File: src/rtl/sequenciador_fases.sv
// Central phase sequencer: one phase counter plus Moore phase strobes,
// start/halt control, memory-wait stall and retired-instruction count.
module sequenciador_fases #(
  parameter int NUM_FASES    = 10,
  parameter int FASE_BUSCA   = 0,
  parameter int FASE_DECOD   = 2,
  parameter int FASE_EXEC    = 4,
  parameter int FASE_MEM     = 6,
  parameter int FASE_ESCRITA = 8
) (
  input  logic        clock,
  input  logic        reset,
  input  logic        iniciar,
  input  logic        parar,
  input  logic        mem_pronta,
  output logic [3:0]  fase,
  output logic        en_busca,
  output logic        en_decod,
  output logic        en_exec,
  output logic        en_mem,
  output logic        en_escrita,
  output logic        ciclo_fim,
  output logic        ocupado,
  output logic [31:0] num_instr
);

  localparam logic [3:0] F_BUSCA = 4'(FASE_BUSCA);
  localparam logic [3:0] F_DECOD = 4'(FASE_DECOD);
  localparam logic [3:0] F_EXEC  = 4'(FASE_EXEC);
  localparam logic [3:0] F_MEM   = 4'(FASE_MEM);
  localparam logic [3:0] F_ESCR  = 4'(FASE_ESCRITA);
  localparam logic [3:0] F_ULT   = 4'(NUM_FASES - 1);

  typedef enum logic [1:0] {
    OCIOSO,
    RODANDO,
    ESPERA_MEM,
    PARADO
  } estado_t;

  estado_t estado;
  logic    halt_pend;
  logic    rodando;
  logic    espera;

  // State, phase counter, pending-halt flag and instruction counter
  always_ff @(posedge clock or negedge reset) begin
    if (!reset) begin
      estado    <= OCIOSO;
      fase      <= '0;
      halt_pend <= 1'b0;
      num_instr <= '0;
    end else begin
      unique case (estado)
        OCIOSO, PARADO: begin
          if (iniciar) begin
            estado <= RODANDO;
            fase   <= '0;
          end
        end
        RODANDO: begin
          if (parar)
            halt_pend <= 1'b1;
          if (fase == F_MEM) begin
            if (mem_pronta)
              fase <= F_MEM + 4'd1;
            else
              estado <= ESPERA_MEM;
          end else if (fase == F_ULT) begin
            fase      <= '0;
            num_instr <= num_instr + 32'd1;
            if (halt_pend || parar) begin
              estado    <= PARADO;
              halt_pend <= 1'b0;
            end
          end else begin
            fase <= fase + 4'd1;
          end
        end
        ESPERA_MEM: begin
          if (parar)
            halt_pend <= 1'b1;
          if (mem_pronta) begin
            estado <= RODANDO;
            fase   <= F_MEM + 4'd1;
          end
        end
        default: begin
          estado <= OCIOSO;
          fase   <= '0;
        end
      endcase
    end
  end

  // Moore strobe decode from registered state and phase
  always_comb begin
    rodando    = (estado == RODANDO);
    espera     = (estado == ESPERA_MEM);
    ocupado    = rodando || espera;
    en_busca   = ocupado && (fase == F_BUSCA);
    en_decod   = ocupado && (fase == F_DECOD);
    en_exec    = ocupado && (fase == F_EXEC);
    en_mem     = espera || (ocupado && (fase == F_MEM));
    en_escrita = ocupado && (fase == F_ESCR);
    ciclo_fim  = rodando && (fase == F_ULT);
  end

endmodule

File: config.mk
export PLATFORM = ihp-sg13g2
export DESIGN_NAME = sequenciador_fases
export DESIGN_NICKNAME = d
export VERILOG_FILES = /design/src/rtl/sequenciador_fases.sv
export SDC_FILE = /design/constraint.sdc
export NUM_CORES = 1
export LEC_CHECK = 0
export ABC_CLOCK_PERIOD_IN_PS = 1470
export BUFFER_PORTS_ARGS = -buffer_cell sg13g2_buf_2
export CORE_MARGIN = 25
export CORE_UTILIZATION = 30
export CTS_CLUSTER_DIAMETER = 60
export DETAILED_ROUTE_END_ITERATION = 10
export PLACE_DENSITY = 0.54
export RECOVER_POWER = 100
export SLEW_MARGIN = 30
export SYNTH_ARGS = -nofsm -noshare
export SYNTH_HDL_FRONTEND = slang
export SYNTH_SLANG_ARGS = --single-unit
File: constraint.sdc
create_clock -name clock -period 1.47 [get_ports clock]
set_clock_uncertainty 0.15 [all_clocks]
set_input_delay 0.3675 -clock clock [delete_from_list [all_inputs] [get_ports clock]]
set_output_delay 0.3675 -clock clock [all_outputs]
set_load 0.005 [all_outputs]
==> qor.yml, run 1 <==
run_status:
  status: "finished clean"
global_route:
  grt_pass1_vias: 1577
  grt_start_max_net_pins: 9
  antenna_found_initial: 0
  grt_pass1_wl_mm: 10.5
  grt_usage_pct: 3.92
  grt_overflow: 0
floorplanning:
  ioPinCount: 48
  fp.dieW_um: 156
  fp-row-count: 27
  start_util_pct: 31.4
  die_height_um: 156
  dieArea_um2: 24300
  n_tap_cell: 0
  coreArea_um2: 10700
sta:
  worst_pin_slew_ns: 0.357
  min_period_over_period_pct: 96.9
  setup_violations: 0
  rsz0062_at_grt: "true"
  hold_violations: 0
  drv_fanout: 0
  setup_ws_ns: 0.0454
  fmax_mhz: 702
  relSlewSlack_pct: 85.7
  report.final.slew_viol_count: 0
  fin_crit_ns: 1.42
yosys:
  yosys_warnings: 1
  synth_flop_cell: "dfrbpq_1"
  synth_cell_type_count: 25
  ys_ff_latch: 39
  syn-mean-instance-area_um2: 19.2
  synth_top_area_share_pct: 56.6
  syn-cell-area_um2: 3370
  synth_top_cell_by_area: "dfrbpq_1"
  seq_area_frac_synth_pct: 56.6
  ys_top_cells_by_area: "dfrbpq_1 57%, xnor2_1 11%, nand2_1 4.3%"
  synthCells: 176
  synth_nets: 181
routing:
  firstDrtPassIters: 4
  initialDrtViolationCount: 53
  drc: 0
  wirelength_mm: 6.74
  antenna_left: 0
  detail_route.vias_per_cell: 5.44
  num_vias: 1480
  wire_per_inst_um: 24.8
clock_network:
  htreeDepth: 3
  cts.reportedPaths.clkPinSlew_ns: 0.04
  cts.sinks: 39
  hold_buffers: 0
  clockRootBuffer: "buf_4"
  clk_latency_ns: 0.23
  cts_made_buffers: 9
  cts_buffer_depth: 2
  cts_tree: "built"
worst_setup_path:
  required_ns: 0.95
  cp_slowest_cell: "dfrbpq_2"
  r2r-start: "fase[1]"
  cp-startpoint: "estado[1]"
  cp_slowest_stage_delay_ns: 0.19
  cp_max_fo: 7
  path_buf_inv: 3
  arrival_ns: 0.91
  path_class: "flip-flop to output port"
  cp_top_family: "buffers and inverters"
  worst_setup_path_start_kind: "flip-flop"
  cp_common_cell: "buf_2"
  path_cells: "nand2b_2, buf_8, nand2_2, buf_2, and2_1, buf_2"
  cp-end-kind: "output port"
cells_and_area:
  area_growth_pct: 27.6
  final_area_um2: 4310
  antenna_cells: 0
  finish.utilization_pct: 40.1
  fillers: 682
  layout.cells.non_filler: 272
  drive_above_1_share_pct: 30.9
  nNetsFinal: 272
placed_design:
  place_hpwl_mm: 5.34
  io_buffers: 47
  post_dp_cell_area_um2: 3990
  pre_cts_ws_ns: 0.0501
  dp.cells: 253
  gp_congestion: 0.509
pwr:
  p_sw_w: 0.000678
  internal-power_w: 0.00223
  p_clk_share_pct: 17.7
  irDropWorstVdd_uv: 4350
  power_frac_seq_pct: 56.5
  switching_share_pct: 23.3
  leakagePower_nw: 421
  combPwrFrac_pct: 25.7
  power.density_nw_per_um2: 676
worst_hold_path:
  hold_start: "num_instr[12]"
  hold_path.class: "flip-flop to flip-flop"
run:
  cap_violations: 0
-- power groups by stage --
stage	clock [W]	combinational, W	sequential [W]
after floorplan	0	0.000352	0.00169
after global placement	0	0.000649	0.00166
after detailed placement	0	0.000646	0.00166
after CTS	0.000529	0.000703	0.00164
after global routing	0.000570	0.000831	0.00165
final	0.000516	0.000748	0.00164
-- layer usage --
metal	up-vias	global-route usage, %	wire, um
Metal1	817	-	-
Metal2	661	9.80	3720
Metal3	2	6.26	3010
Metal4	0	0	3
Metal5	-	0	0
-- cell usage after synthesis (2+ instances only) --
cell type  number
nand4_1         8
a21oi_1         4
inv_1           4
nor4_1          2
nand2_1        20
or4_1           2
buf_4           3
nor3_1          8
and4_1          2
nor2_1         11
a22oi_1         3
and2_1          4
xnor2_1        25
dfrbpq_1       39
nor2b_1         3
xor2_1          8
or2_1           2
and3_1          2
nand2b_1        5
nand3_1        10
o21ai_1         7
-- through the flow --
stage | power, W | hold slack [ns] | setup TNS (ns)
floorplan | 0.00204 | 0.112 | 0
CTS | 0.00287 | 0.140 | 0
detailed placement | 0.00230 | 0.126 | 0
finish | 0.00291 | 0.137 | 0
global placement | 0.00231 | 0.121 | 0
global route | 0.00306 | 0.158 | -0.202
-- logic make-up (layout without fill, tap and decap cells) --
family | Yosys count | count (layout) | synth area share [%]
compound gates | 14 | 14 | 3.92
xor+xnor | 33 | 33 | 14.2
buf+inv | 8 | 104 | 2.64
flops | 39 | 39 | 56.6
mux | 1 | 1 | 0.538
simple gates | 81 | 81 | 22.1
-- state kept, by name, indices dropped and copies added (netlist names) --
name	flops
num_instr	32
fase	4
estado	2
halt_pend	1
-- layout make-up --
type / count / area [um^2] / share of cell area [%]
clock buffers: 15 / 174 / 4.05
flip-flops and latches: 39 / 1920 / 44.7
repair buffers: 84 / 755 / 17.5
multi-input cells: 129 / 1420 / 33.1
clock inverters: 1 / 5.44 / 0.126
inverters: 4 / 23.6 / 0.548
-- path summary, 6_finish.rpt --
check	depth (start not counted)	end	slack (ns)
min in group asynchronous	1	num_instr[1]	0.30
hold / removal	1	num_instr[12]	0.14
max in group asynchronous	2	num_instr[26]	0.58
setup reg to reg	5	num_instr[13]	0.08
setup / recovery	6	en_escrita	0.05
hold reg to reg	1	num_instr[12]	0.14
-- placed cells by master, fill, tap and decap left out --
cell type,instances
nor3_1,4
nand3_1,10
and2_1,4
dfrbpq_1,32
nor4_2,1
nand2_1,17
inv_1,4
a22oi_1,3
or2_1,2
buf_2,50
nor2b_1,3
nand2b_1,5
inv_2,1
o21ai_1,7
xor2_1,8
buf_8,2
or4_1,2
dfrbpq_2,7
xnor2_1,25
nand4_1,8
mux2_1,1
nor2_1,8
buf_1,35
and4_1,2
nor2_2,3
nand2_2,3
buf_4,12
a21oi_1,4
and3_1,2
nor3_2,4
nand2b_2,1
nor4_1,2
-- repair_timing --
| action | in CTS | in global routing |
|---|---|---|
| hold endpoints to repair | 0 | 0 |
| pin swaps | 0 | 5 |
| endpoints found under the setup margin | 7 | 18 |
| setup buffers | 1 | 2 |
| resized for setup | 11 | 17 |
No activity file was read; power rests on OpenSTA's default activity.
==> inputs of run 2 (changes only) <==
--- a/config.mk
+++ b/config.mk
@@ -11,9 +11,10 @@
 export CORE_UTILIZATION = 30
 export CTS_CLUSTER_DIAMETER = 60
 export DETAILED_ROUTE_END_ITERATION = 10
-export PLACE_DENSITY = 0.54
+export PLACE_DENSITY = 0.62
 export RECOVER_POWER = 100
 export SLEW_MARGIN = 30
 export SYNTH_ARGS = -nofsm -noshare
 export SYNTH_HDL_FRONTEND = slang
 export SYNTH_SLANG_ARGS = --single-unit
+export TNS_END_PERCENT = 20
==> run 2 against run 1 <==
  * Register-to-register slack worse by 0.06 ns
  * Clock power hardly changed
  * Wire length shrank 4.4%
  * Sequential share of layout area increased by 1.4 points
  * Maximum frequency fell by 2.3%
  * Count of clock-buffer cells in the layout is the same
==> qor.yml, run 2 (synthesized netlist as in run 1, its figures left out) <==
run_status:
  status: "finished clean"
pwr:
  leakagePower_nw: 427
  power_w: 0.00287
  power.density_nw_per_um2: 689
  irDropWorstVdd_uv: 6590
sta:
  rsz0062_at_grt: "true"
  min_period_over_period_pct: 99.2
  totalNegativeSetupSlack_ns: 0
  fmax_mhz: 686
  worst_pin_slew_ns: 0.290
  whs_ns: 0.129
  drv_fanout: 0
  setup_violations: 0
  fin_crit_ns: 1.46
  hold_violations: 0
  setup_ws_ns: 0.0120
  report.final.slew_viol_count: 0
  relSlewSlack_pct: 88.4
routing:
  initialDrtViolationCount: 61
  num_vias: 1460
  firstDrtPassIters: 4
  detail_route.vias_per_cell: 5.57
  wire_per_inst_um: 24.6
  antenna_left: 0
  wirelength_mm: 6.44
  drc: 0
cells_and_area:
  multi_input_area_um2: 1400
  drive_above_1_share_pct: 22.1
  final_common_cell: "buf_1"
  finish.utilization_pct: 38.8
  fillers: 689
  seqCellArea_um2: 1920
  largest_reg_flops: 32
  area_growth_pct: 23.3
  mostFrequentLayoutCells: "42 x buf_1, 36 x dfrbpq_1, 35 x buf_2"
  antenna_cells: 0
  reg_top3: "num_instr x32, fase x4, estado x2"
  top_register: "num_instr"
  nNetsFinal: 262
global_route:
  antenna_found_initial: 0
  grt_pass1_wl_mm: 9.84
  grt_usage_pct: 3.71
  grt_pass1_vias: 1535
  grt_overflow: 0
  grt_start_max_net_pins: 9
worst_hold_path:
  hold_path.class: "flip-flop to flip-flop"
placed_design:
  place_hpwl_mm: 5.14
  gp_congestion: 0.525
  pre_cts_ws_ns: 0.0303
  io_buffers: 47
clock_network:
  clk_latency_ns: 0.23
  cts_buffer_depth: 2
  cts.reportedPaths.clkPinSlew_ns: 0.04
  htreeDepth: 3
  cts.sinks: 39
  cts_made_buffers: 9
  hold_buffers: 0
  clockRootBuffer: "buf_4"
  cts_tree: "built"
floorplanning:
  fp.dieW_um: 156
  dieArea_um2: 24300
  die_height_um: 156
  ioPinCount: 48
  n_tap_cell: 0
  fp-row-count: 27
  start_util_pct: 31.4
  coreArea_um2: 10700
worst_setup_path:
  arrival_ns: 0.94
  required_ns: 0.95
  cp_max_fo: 7
  path_class: "flip-flop to output port"
  cp-end-kind: "output port"
  worst_setup_path_start_kind: "flip-flop"
run:
  cap_violations: 0
-- run 2: changes by cell type in the layout (fill, tap and decap cells not counted), sizes merged --
cell,delta
buf,-10
-- run 2: final cells by class --
| cell class | instances | area share (%) |
|---|---|---|
| Clock buffer | 15 | 4.19 |
| Clock inverter | 1 | 0.131 |
| Inverter | 4 | 0.523 |
| Multi-Input combinational cell | 129 | 33.7 |
| Sequential cell | 39 | 46.1 |
| Timing Repair Buffer | 74 | 15.4 |
-- run 2: repair_timing --
action                                  CTS  global route
endpoints found under the setup margin    6            13
setup buffers                             0             0
pin swaps                                 0             2
resized for setup                         8             6
-- run 2: per-stage QoR --
step,instance area [um^2],std cells
2_1_floorplan,3390,176
3_3_place_gp,3950,246
3_5_place_dp,3950,246
4_1_cts,4150,262
5_1_grt,4160,262
6_report,4160,262
-- run 2: path summary, 6_finish.rpt --
path / start / to / slack [ns] / depth (start not counted)
setup / recovery: fase[2] / ciclo_fim / 0.01 / 4
hold / removal: num_instr[31] / num_instr[31] / 0.13 / 1
setup reg to reg: num_instr[2] / num_instr[17] / 0.02 / 5
hold reg to reg: num_instr[31] / num_instr[31] / 0.13 / 1
max in group asynchronous: reset / num_instr[21] / 0.43 / 3
min in group asynchronous: reset / num_instr[15] / 0.29 / 1
-- run 2: power by group --
part / total, W / switching, W / internal (W)
Clock: 0.000514 / 0.000242 / 0.000272
Sequential: 0.00165 / 0.0000524 / 0.00160
Combinational: 0.000700 / 0.000366 / 0.000334
Total: 0.00287 / 0.000660 / 0.00221
-- run 2: routing by layer --
metal | routed length (um) | GRT usage [%]
Metal3 | 2950 | 6.25
Metal5 | 0 | 0
Metal4 | 43 | 0
Metal2 | 3450 | 8.89
-- run 2: critical path, stage by stage (launching register included) --
cell	delay, ns
dfrbpq_2	0.22
or2_1	0.14
buf_8	0.09
nor3_1	0.15
buf_2	0.12
==> inputs of run 3 (changes only) <==
--- a/config.mk
+++ b/config.mk
@@ -5,13 +5,13 @@
 export SDC_FILE = /design/constraint.sdc
 export NUM_CORES = 1
 export LEC_CHECK = 0
-export ABC_CLOCK_PERIOD_IN_PS = 1470
+export ABC_CLOCK_PERIOD_IN_PS = 1500
 export BUFFER_PORTS_ARGS = -buffer_cell sg13g2_buf_2
 export CORE_MARGIN = 25
 export CORE_UTILIZATION = 30
 export CTS_CLUSTER_DIAMETER = 60
 export DETAILED_ROUTE_END_ITERATION = 10
-export PLACE_DENSITY = 0.62
+export PLACE_DENSITY = 0.6
 export RECOVER_POWER = 100
 export SLEW_MARGIN = 30
 export SYNTH_ARGS = -nofsm -noshare
==> constraint.sdc (replaced) <==
create_clock -name clock -period 1.5 [get_ports clock]
set_clock_uncertainty 0.15 [all_clocks]
set_input_delay 0.375 -clock clock [delete_from_list [all_inputs] [get_ports clock]]
set_output_delay 0.375 -clock clock [all_outputs]
set_load 0.005 [all_outputs]
==> run 3 against run 2 <==
  * Via count is 0.82% higher
  * Core utilization is 1.0 points higher
  * Power is 1.8% lower
  * First-iteration DRC count is 49% lower
  * Largest cell class unchanged
  * Clock power is 12% lower
  * Die area stayed put
  * Critical path type unchanged
  * Design area is 2.6% higher
  * Worst setup slack better by 0.029 ns
==> qor.yml, run 3 (synthesized netlist as in run 1, its figures left out) <==
sta:
  rsz0062_at_grt: "true"
  relSlewSlack_pct: 86.0
  min_period_over_period_pct: 97.2
  fin_crit_ns: 1.46
  whs_ns: 0.135
  setup_ws_ns: 0.0413
  drv_fanout: 0
  report.final.slew_viol_count: 0
  setup_violations: 0
  fmax_mhz: 686
  worst_pin_slew_ns: 0.351
  hold_violations: 0
clock_network:
  clk_latency_ns: 0.22
  cts.sinks: 39
  cts_made_buffers: 9
  cts_tree: "built"
  cts.reportedPaths.clkPinSlew_ns: 0.04
  clockRootBuffer: "buf_4"
  cts_buffer_depth: 2
  htreeDepth: 3
global_route:
  grt_overflow: 0
  grt_pass1_vias: 1599
  grt_start_max_net_pins: 9
  grt_pass1_wl_mm: 10.2
  antenna_found_initial: 0
  grt_usage_pct: 3.88
placed_design:
  dp.cells: 254
  io_buffers: 47
  gp_congestion: 0.510
  pre_cts_ws_ns: 0.0181
  post_dp_cell_area_um2: 3990
  place_hpwl_mm: 5.17
routing:
  drc: 0
  antenna_left: 0
  wire_per_inst_um: 24.5
  firstDrtPassIters: 4
  detail_route.vias_per_cell: 5.49
  num_vias: 1472
  wirelength_mm: 6.56
  initialDrtViolationCount: 31
run_status:
  status: "finished clean"
run:
  cap_violations: 0
worst_hold_path:
  worstHoldPathCells: 2
  hold_path.class: "flip-flop to flip-flop"
worst_setup_path:
  arrival_ns: 0.93
  worst_setup_path_start_kind: "flip-flop"
  cp-end-kind: "output port"
  cp_max_fo: 5
  r2r.worst_path.cells: 6
  required_ns: 0.97
  path_class: "flip-flop to output port"
pwr:
  leakagePower_nw: 423
  irDropWorstVdd_uv: 4320
  power.density_nw_per_um2: 660
cells_and_area:
  final_common_cell: "buf_2"
  drive_above_1_share_pct: 28.7
  final_area_um2: 4270
  antenna_cells: 0
  layout.cells.non_filler: 268
  mostFrequentLayoutCells: "50 x buf_2, 36 x dfrbpq_1, 30 x buf_1"
  nNetsFinal: 274
  reg_top3: "num_instr x32, fase x4, estado x2"
  largest_reg_flops: 32
  top_register: "num_instr"
  area_growth_pct: 26.5
  finish.utilization_pct: 39.8
floorplanning:
  fp-row-count: 27
  coreArea_um2: 10700
  fp.dieW_um: 156
  die_height_um: 156
  n_tap_cell: 0
  dieArea_um2: 24300
  ioPinCount: 48
  start_util_pct: 31.4
## run 3: cell types whose count changed in the layout (fill, tap and decap cells not counted)
cell	delta
buf_8	+1
nor2b_2	+1
buf_4	+2
nand2b_1	-1
buf_2	+15
nor2b_1	-1
nand2_1	+1
nand2b_2	+1
nand2_2	-1
buf_1	-12
## run 3: metrics by stage
stage / total power, W / setup TNS, ns
2_1_floorplan: 0.00199 / -0.0231
3_3_place_gp: 0.00223 / 0
3_5_place_dp: 0.00223 / 0
4_1_cts: 0.00270 / -0.00591
5_1_grt: 0.00297 / -0.194
6_report: 0.00281 / 0
## run 3: worst paths after layout
kind                              start             to  slack, ns
hold / removal                halt_pend      halt_pend       0.13
setup reg to reg           num_instr[8]  num_instr[30]       0.07
hold reg to reg               halt_pend      halt_pend       0.13
setup / recovery                fase[1]     en_escrita       0.04
min in group asynchronous         reset        fase[0]       0.46
max in group asynchronous         reset  num_instr[25]       0.62
## run 3: where the power goes
| part | internal [W] | switching, W |
|---|---|---|
| combinational | 0.000373 | 0.000385 |
| sequential | 0.00157 | 0.0000384 |
| clock | 0.000222 | 0.000229 |
| total | 0.00216 | 0.000652 |
## run 3: timing repair
| item | in CTS | in global routing |
|---|---|---|
| pin swaps | 0 | 11 |
| setup buffers | 0 | 5 |
| setup endpoints to repair | 5 | 18 |
| hold buffers | 0 | 0 |
| resized for setup | 6 | 20 |
## run 3: worst max-delay path, stage by stage (launching register included)
cell and delay, ns:
dfrbpq_1 0.18, or2_1 0.15, buf_8 0.10, nor3_1 0.09
and2_1 0.11, buf_2 0.08
## run 3: cell type report
type,count,area (um^2)
timing repair buffer,86,786
clock inverter,1,5.44
sequential,39,1920
fill,681,6460
clock buffer,9,131
inverter,4,21.8
multi-input combinational,129,1410
## run 3: metal layers
metal | wire length [um] | track usage (%)
Metal2 | 3450 | 8.89
Metal3 | 3080 | 6.83
Metal4 | 31 | 0
Metal5 | 1 | 0
